`src/rtl/sad_best_match.sv`:
```
// sad_best_match: collects N_CAND SAD results from the SAD stage over a
// four-phase done/ack handshake and keeps the running minimum and its index.
// The best match is then presented until result_ack takes it.
//
// Handshake semantics:
//   SAD side (four-phase): the producer raises sad_done with sad_in stable.
//   sad_ack rises one clk after sad_done is sampled high. The producer then
//   drops sad_done, and sad_ack falls one clk after sad_done is sampled low.
//   Each done/ack cycle captures exactly one result.
//   Result side (valid/ack): result_valid stays high with best_sad/best_idx
//   frozen until result_ack is sampled high. The transfer happens on that
//   edge, and result_valid drops on the same edge.
module sad_best_match #(
  parameter int WIDTH  = 8,
  parameter int SAD_W  = WIDTH + 5,
  parameter int N_CAND = 16,
  parameter int IDX_W  = 4
) (
  input  logic             clk,
  input  logic             rst,
  input  logic             start,
  input  logic             sad_done,
  input  logic [SAD_W-1:0] sad_in,
  output logic             sad_ack,
  input  logic             result_ack,
  output logic [SAD_W-1:0] best_sad,
  output logic [IDX_W-1:0] best_idx,
  output logic             result_valid,
  output logic             busy,
  output logic [1:0]       dbg_state
);

  localparam logic [1:0] S_IDLE    = 2'd0;
  localparam logic [1:0] S_WAIT    = 2'd1;
  localparam logic [1:0] S_CAPTURE = 2'd2;
  localparam logic [1:0] S_RESULT  = 2'd3;

  // Terminal count: cnt stops at N_CAND-1 and never wraps.
  localparam logic [IDX_W-1:0] LAST_IDX = IDX_W'(N_CAND - 1);

  logic [1:0]       state;
  logic [IDX_W-1:0] cnt;

  // The first candidate always loads. Later candidates load only when they
  // are strictly smaller, so the earliest minimum wins a tie.
  logic take_new;
  assign take_new = (cnt == '0) || (sad_in < best_sad);

  // Search FSM with registered handshake outputs and the best-match tracker.
  always_ff @(posedge clk or posedge rst) begin
    if (rst) begin
      state        <= S_IDLE;
      cnt          <= '0;
      best_sad     <= '1;
      best_idx     <= '0;
      sad_ack      <= 1'b0;
      result_valid <= 1'b0;
      busy         <= 1'b0;
    end else begin
      case (state)
        S_IDLE: begin
          if (start) begin
            state    <= S_WAIT;
            cnt      <= '0;
            best_sad <= '1;
            best_idx <= '0;
            busy     <= 1'b1;
          end
        end
        S_WAIT: begin
          if (sad_done) begin
            state   <= S_CAPTURE;
            sad_ack <= 1'b1;
            if (take_new) begin
              best_sad <= sad_in;
              best_idx <= cnt;
            end
          end
        end
        S_CAPTURE: begin
          // sad_done held high keeps the FSM here, so a result is never
          // captured twice.
          if (!sad_done) begin
            sad_ack <= 1'b0;
            if (cnt == LAST_IDX) begin
              state        <= S_RESULT;
              result_valid <= 1'b1;
            end else begin
              cnt   <= cnt + 1'b1;
              state <= S_WAIT;
            end
          end
        end
        S_RESULT: begin
          if (result_ack) begin
            state        <= S_IDLE;
            result_valid <= 1'b0;
            busy         <= 1'b0;
          end
        end
        default: begin
          state <= S_IDLE;
        end
      endcase
    end
  end

  assign dbg_state = state;

endmodule

```
`config.mk`:
```
export PLATFORM = asap7
export DESIGN_NAME = sad_best_match
export DESIGN_NICKNAME = d
export VERILOG_FILES = /design/src/rtl/sad_best_match.sv
export SDC_FILE = /design/constraint.sdc
export NUM_CORES = 1
export LEC_CHECK = 0
export ABC_CLOCK_PERIOD_IN_PS = 305
export BUFFER_PORTS_ARGS = -buffer_cell BUFx2_ASAP7_75t_R
export CAP_MARGIN = 30
export CORE_AREA = 0.8 0.8 7.4 7.6
export CORNER = BC
export DETAILED_ROUTE_END_ITERATION = 6
export DIE_AREA = 0 0 8.2 8.4
export GPL_ROUTABILITY_DRIVEN = 0
export HOLD_SLACK_MARGIN = 8.0
export PLACE_DENSITY = 0.78
export SYNTH_ARGS = -nofsm -noshare
export SYNTH_HDL_FRONTEND = slang
export SYNTH_SLANG_ARGS = --single-unit
```
`constraint.sdc`:
```
# times in ps, capacitances in fF
create_clock -name clk -period 305 [get_ports clk]
set_input_delay 45.75 -clock clk [delete_from_list [all_inputs] [get_ports clk]]
set_output_delay 45.75 -clock clk [all_outputs]
set_load 5 [all_outputs]
```
==> key figures, run 1 <==
CTS
  • Num CTS Buffers: 3
  • Clock buffer depth: 2
  • Worst skew pair latency: 37 ps
  • CTS Root Cell: BUFx2
  • Setup bufs post-CTS: 0
  • Post-CTS sizing: 0
  • Reg clk slew, reported paths: 32 ps
  • Cts hold-fix bufs: 0
  • CTS tree: built
  • H-tree depth: 1
  • Clock sink total: 26

Layout
  • Layout fillers: 245
  • Reg area: 9.86 um2
  • Final core utilization: 62.1%
  • Share of cells above drive strength 1: 29.9%
  • Layout area overhead: 23.5%
  • Number of diodes: 0
  • Non-Filler Instances: 274
  • Nets: 243
  • Multi-input gate area: 9.93 um2

Power and ir drop
  • Reg power frac: 37.5%
  • Gate power share: 52.6%
  • Clock Power Share: 9.9%
  • Power Density: 24300 mW/mm2
  • Psw: 0.308 mW
  • Leak: 13.8 nW
  • Switching portion of total power: 45.9%
  • Int Power: 0.363 mW
  • Peak VDD IR: 4.57 mV
  • Total design power: 0.670 mW

Route
  • Antenna Violating Nets Remaining: 0
  • Iteration-0 DRC Markers: 30
  • 1st-pass router iterations: 3
  • DR WL/cell: 1.39 um
  • DR vias/cell: 5.75
  • DRC viols: 0
  • Routed wire length: 380 um
  • DR vias: 1576

Timing
  • Endpoints failing setup: 0
  • Worst Slack Setup Final: 57.6 ps
  • Max Fclk: 4040 MHz
  • Relative slew slack: 62.6%
  • Worst Clk Skew: 3.77 ps
  • Period Utilization, post-route: 81.1%
  • Fin crit period: 247 ps
  • RSZ-0062 raised after global routing: false
  • Worst Tran Pin Value: 120 ps
  • Final Hold Fails: 0
  • Max-slew violation count: 0
  • Setup TNS: 0 ps

Floorplanning
  • Die Wd: 8.20 um
  • Core box area: 44.5 um2
  • Initial Util: 50.3%
  • Row cnt: 25
  • DIE HEIGHT: 8.40 um
  • Top-Level Pins: 40
  • Die Footprint: 68.9 um2

Global route
  • GRT Util Overall: 7.38%
  • Pin count of the biggest net entering global routing: 18
  • First-pass GRT wire length: 661 um
  • Grt ovf: 0
  • Vias in the first global route: 1590

Critical path
  • WS Path Type: reg2reg
  • CP Capture Type: flip-flop
  • Worst-path maximum fanout: 13
  • Critical path arrival: 283 ps
  • Req. time, crit path: 340 ps
  • Worst R2R Start: best_sad[11]$_DFFE_PP1P_
  • Worst setup SP type: flip-flop
  • CP Launch Point: best_sad[11]$_DFFE_PP1P_

Run status
  • Status: complete, no violations

Run
  • MaxCap Viol Count: 0

Placement
  • HPWL after DPL: 305 um
  • Place WS: 55.7 ps
  • Placed cells: 270
  • PortBufs: 39

Synth
  • Asr flop ratio synth: 100%
  • Synthesized area: 22.4 um2
  • Total number of yosys warnings: 1
  • Adder-cell share of the synthesized area: 1.76%
  • Simple-gate portion of the synthesized area: 13.1%
  • Mean Syn Cell Area: 0.141 um2
  • Main flop type after synthesis: DFFASRHQNx1
  • Compound-Gate Fraction of Synth Area: 25.1%
  • XOR/XNOR share of the synthesized area: 4.43%
  • Post-Synthesis Cells: 159
  • Largest family of logic cells by synthesized area: compound AO/OA/AOI/OAI gates
  • Post-synth cell types: 31
  • Post-synthesis sequential area ratio: 44.1%
  • Flops & latches, synth: 26

Worst hold path
  • Hold_sp: sad_in[7]
  • Worst hold-check path type: in2reg
==> cell usage after synthesis (all sizes together) (4+ instances only) <==
library cell | number | share of area [%]
INV | 42 | 8.2
OAI21 | 4 | 2.1
AO22 | 4 | 2.3
AOI22 | 16 | 10
NAND2 | 9 | 3.5
OA211 | 4 | 2.1
OR3 | 5 | 2.0
AO21 | 7 | 2.7
AND2 | 5 | 2.0
OR4 | 4 | 1.8
BUF | 5 | 3.1
XNOR2 | 5 | 3.7
NOR2 | 5 | 2.0
DFFASRHQN | 26 | 44
==> critical path, cell delays in order, from the launching register on <==
cell and delay, ps:
DFFASRHQNx1 60, XNOR2x1 23, OR5x1 37, AO21x1 17, OA211x2 28, OAI21x1 40
BUFx3 29, AOI22x1 9
==> logic make-up (layout without fill, tap and decap cells) <==
family | after synthesis | in the layout
simple gates | 32 | 32
flops | 26 | 26
xor+xnor | 6 | 6
compound gates | 44 | 44
fa+ha+maj | 3 | 3
other cells | 1 | 26
buf+inv | 47 | 87
==> power groups by stage <==
| stage | sequential (mW) | combinational (mW) | clock [mW] |
|---|---|---|---|
| after global placement | 0.255 | 0.353 | 0 |
| after CTS | 0.251 | 0.355 | 0.0672 |
| after floorplan | 0.235 | 0.313 | 0 |
| after global routing | 0.256 | 0.371 | 0.0699 |
| final | 0.251 | 0.353 | 0.0664 |
| after detailed placement | 0.255 | 0.354 | 0 |
==> metal layers <==
layer | up-vias | wire [um] | global-route usage [%]
M1 | 629 | - | -
M2 | 828 | 151 | 15.9
M3 | 98 | 184 | 15.6
M4 | 21 | 31 | 2.10
M5 | 0 | 12 | 2.31
M6 | 0 | 0 | 0
M7 | - | 0 | 0
==> cells in the final DEF (no fill, tap or decap) <==
cell type | synthesis | final
OAI21x1 | 4 | 4
AO32x1 | 1 | 1
OR4x1 | 4 | 4
OAI22x1 | 1 | 1
AOI22x1 | 16 | 16
AND2x2 | 5 | 5
BUFx2 | 2 | 42
BUFx8 | 0 | 1
AND4x1 | 2 | 2
XOR2x2 | 1 | 1
DFFASRHQNx1 | 26 | 26
OA211x2 | 4 | 4
XNOR2x2 | 3 | 3
AND3x1 | 1 | 1
AOI221x1 | 1 | 1
XNOR2x1 | 2 | 2
OA21x2 | 3 | 3
OR3x1 | 4 | 4
OR3x2 | 1 | 1
MAJx2 | 3 | 3
AO222x2 | 1 | 1
BUFx3 | 0 | 2
AO22x1 | 4 | 4
AO21x1 | 7 | 7
OR5x1 | 1 | 1
NOR2x1 | 5 | 5
TIEHIx1 | 1 | 26
AOI21x1 | 1 | 1
OA22x2 | 1 | 1
NAND2x1 | 9 | 9
INVx1 | 42 | 42
==> final timing paths <==
kind,slack (ps),end,cells after the start
min,19,best_sad[7]$_DFFE_PP1P_,3
max reg2reg,58,best_sad[12]$_DFFE_PP1P_,7
max,58,best_sad[12]$_DFFE_PP1P_,7
min reg2reg,41,result_valid$_DFFE_PP0P_,1
min in group asynchronous,42,best_sad[11]$_DFFE_PP1P_,2
max in group asynchronous,209,sad_ack$_DFFE_PP0P_,3
==> through the flow <==
step           hold WS (ps)  cell area, um2
3_3_place_gp           40.8            27.2
5_1_grt                17.8            27.6
2_1_floorplan          39.1            23.5
6_report               18.7            27.6
4_1_cts                18.7            27.6
3_5_place_dp           41.2            27.2
==> flip-flops by register name, indices dropped and copies added, names as in the netlist <==
name / flops
best_sad: 13
result_valid: 1
dbg_state: 2
busy: 1
cnt: 4
best_idx: 4
sad_ack: 1
==> cell type report <==
type	count	share of cell area, %
clock buffers	4	1.42
repair buffers	41	10.9
flip-flops and latches	26	35.7
inverters	42	6.65
tie cells	26	4.12
well taps	50	5.28
multi-input cells	85	35.9
(Power assumes the default switching activity.)
==> inputs of run 2 (changes only) <==
ABC_AREA = 1   (was not set)
ABC_CLOCK_PERIOD_IN_PS = 240   (was 305)
CORE_AREA = 0.8 0.8 8.4 8.6   (was 0.8 0.8 7.4 7.6)
DIE_AREA = 0 0 9.2 9.4   (was 0 0 8.2 8.4)
PLACE_DENSITY = 0.81   (was 0.78)
clock period = 240 ps   (was 305 ps; I/O delays follow)
==> run 2 against run 1 <==
Clock power grew 33%; synthesized area grew 44%; non-clock buffer count increased by 6; synthesized cell count increased by 55%; global-route usage up 0.99 points; critical endpoint is now cnt[1]$_DFFE_PP0P_.
==> key figures, run 2 <==
CTS
  • Num CTS Buffers: 3
  • Post-CTS sizing: 0
  • Clock sink total: 26
  • H-tree depth: 1
  • CTS Root Cell: BUFx2
  • Setup bufs post-CTS: 0
  • Worst skew pair latency: 38 ps
  • Clock buffer depth: 2
  • CTS tree: built
  • Reg clk slew, reported paths: 34 ps

Floorplanning
  • Initial Util: 56.5%
  • Die Footprint: 86.5 um2
  • Core box area: 57.2 um2
  • Top-Level Pins: 40
  • Row cnt: 28
  • DIE HEIGHT: 9.40 um
  • Die Wd: 9.20 um

Power and ir drop
  • Reg power frac: 25.0%
  • Gate power share: 68.6%
  • Peak VDD IR: 8.69 mV
  • Switching portion of total power: 52.4%
  • Int Power: 0.664 mW
  • Power Density: 36800 mW/mm2
  • Total design power: 1.40 mW
  • Psw: 0.733 mW
  • Clock Power Share: 6.3%
  • Leak: 20.6 nW

Route
  • DRC viols: 0
  • Wire length on M3: 287 um
  • DR WL/cell: 1.52 um
  • DR vias: 2228
  • Iteration-0 DRC Markers: 26
  • M2 WL: 205 um
  • Top Layer Used: M5
  • DR WL M4: 40 um
  • Antenna Violating Nets Remaining: 0
  • DR vias/cell: 6.05
  • 1st-pass router iterations: 3
  • Routed wire length: 558 um

Layout
  • Commonest non-fill, non-tap cell in the layout: BUFx2
  • Nets: 331
  • Number of diodes: 0
  • Largest registers: best_sad (13), best_idx (4), cnt (4)
  • Max reg flops: 13
  • Share of cells above drive strength 1: 34.6%
  • Most frequent cells in the layout: BUFx2, INVx1, DFFASRHQNx1, TIEHIx1, AOI21x1
  • Reg area: 9.86 um2
  • Non-Filler Instances: 368
  • Top reg by flops: best_sad
  • Multi-input gate area: 19.3 um2
  • Layout fillers: 324
  • Layout area overhead: 17.6%

Synth
  • Area share of the largest cell type after synthesis: 30.5%
  • Mean Syn Cell Area: 0.131 um2
  • Most frequent cells after synthesis: INVx1, DFFASRHQNx1, AOI21x1
  • Top-count cell post-synth: INVx1
  • Cell taking the most area after synthesis: DFFASRHQNx1
  • Synth top area cells: DFFASRHQNx1, AOI21x1, NOR3x1
  • Synthesized area: 32.3 um2
  • Post-synth cell types: 35
  • Asr flop ratio synth: 100%
  • Post-Synthesis Cells: 246
  • Main flop type after synthesis: DFFASRHQNx1
  • Flops & latches, synth: 26
  • Total number of yosys warnings: 1
  • Post-synthesis sequential area ratio: 30.5%

Timing
  • Worst Clk Skew: 3.86 ps
  • Worst Tran Pin Value: 76.7 ps
  • Max Fclk: 4490 MHz
  • Hold Slack: 13.7 ps
  • Max-slew violation count: 0
  • RSZ-0062 raised after global routing: false
  • Endpoints failing setup: 0
  • Relative slew slack: 76.0%
  • Fin crit period: 223 ps
  • Period Utilization, post-route: 92.8%
  • Setup TNS: 0 ps
  • Final Hold Fails: 0

Placement
  • Placed cells: 363
  • PortBufs: 39
  • HPWL after DPL: 437 um

Critical path
  • Worst setup SP type: flip-flop
  • WS Path Type: reg2reg
  • Req. time, crit path: 267 ps
  • CP Capture Type: flip-flop
  • Critical path arrival: 250 ps
  • Worst-path maximum fanout: 7

Global route
  • First-pass GRT wire length: 955 um
  • Grt ovf: 0
  • Pin count of the biggest net entering global routing: 27
  • GRT Util Overall: 8.37%
  • Vias in the first global route: 2168

Run
  • MaxCap Viol Count: 0

Run status
  • Status: complete, no violations

Worst hold path
  • Worst hold-check path type: in2async
==> run 2: cell count changes after synthesis, moves of 4 or more <==
cell,change
AOI21x1,+24
NOR3x1,+18
AOI22x1,-15
INVx1,-6
NAND2x1,+5
OA211x2,-4
XOR2x2,+4
AND3x1,+8
OR2x2,+12
NOR2x2,+16
NOR2x1,+18
==> run 2: critical path, stage by stage (launching register included) <==
cell,delay (ps)
DFFASRHQNx1,67
INVx3,19
AND3x1,26
AO21x1,16
NOR2x1,18
NAND2x1,14
NOR2x1,22
NAND2x1,12
OA21x2,16
==> run 2: area by class of cell <==
type                    instances  area share, %
repair buffers                 47           9.45
multi-input cells             167           51.0
tie cells                      26           3.00
well taps                      56           4.30
clock buffers                   4           1.04
inverters                      42           5.23
flip-flops and latches         26           26.0
==> run 2: kinds of logic after synthesis <==
family / count (synthesis) / share of synthesized area (%)
buf+inv: 52 / 9.35
compound gates: 48 / 17.1
flops: 26 / 30.5
xor+xnor: 7 / 3.48
simple gates: 112 / 39.4
other cells: 1 / 0.136
==> run 2: power by group through the flow <==
stage / logic (mW) / registers, mW / clock network, mW
floorplan: 0.850 / 0.336 / 0
CTS: 0.964 / 0.349 / 0.0882
global placement: 0.954 / 0.353 / 0
detailed placement: 0.962 / 0.355 / 0
global route: 1.00 / 0.356 / 0.0935
finish: 0.959 / 0.350 / 0.0886
==> run 2: per-stage QoR <==
step | setup slack [ps] | util, % | cell area (um2)
floorplan | 32.3 | - | 33.4
finish | 17.2 | 66.4 | 37.9
detailed placement | 25.2 | 65.6 | 37.5
global placement | 27.9 | 65.6 | 37.5
global route | 8.86 | 66.4 | 37.9
CTS | 19.8 | 66.3 | 37.9
==> run 2: per-layer routing <==
metal,vias up,track usage [%]
M7,-,0
M6,0,0
M5,0,2.53
M4,28,1.40
M3,116,17.8
M2,1200,18.7
M1,884,-
==> run 2: worst paths after layout <==
path / start / to / slack [ps] / cells past startpoint
min in group clk: start / cnt[3]$_DFFE_PP0P_ / 20 / 3
worst max register to register: dbg_state[1]$_DFFE_PP0P_ / cnt[1]$_DFFE_PP0P_ / 17 / 8
worst min register to register: cnt[2]$_DFFE_PP0P_ / cnt[2]$_DFFE_PP0P_ / 42 / 1
worst min-delay path: rst / cnt[0]$_DFFE_PP0P_ / 14 / 3
max in group asynchronous: rst / best_sad[8]$_DFFE_PP1P_ / 182 / 3
worst max-delay path: dbg_state[1]$_DFFE_PP0P_ / cnt[1]$_DFFE_PP0P_ / 17 / 8
==> run 2: what timing repair did <==
action | 4_1_cts | 5_1_grt
endpoints found under the setup margin | 0 | 0
hold buffers | 0 | 1
hold endpoints to repair | 0 | 1
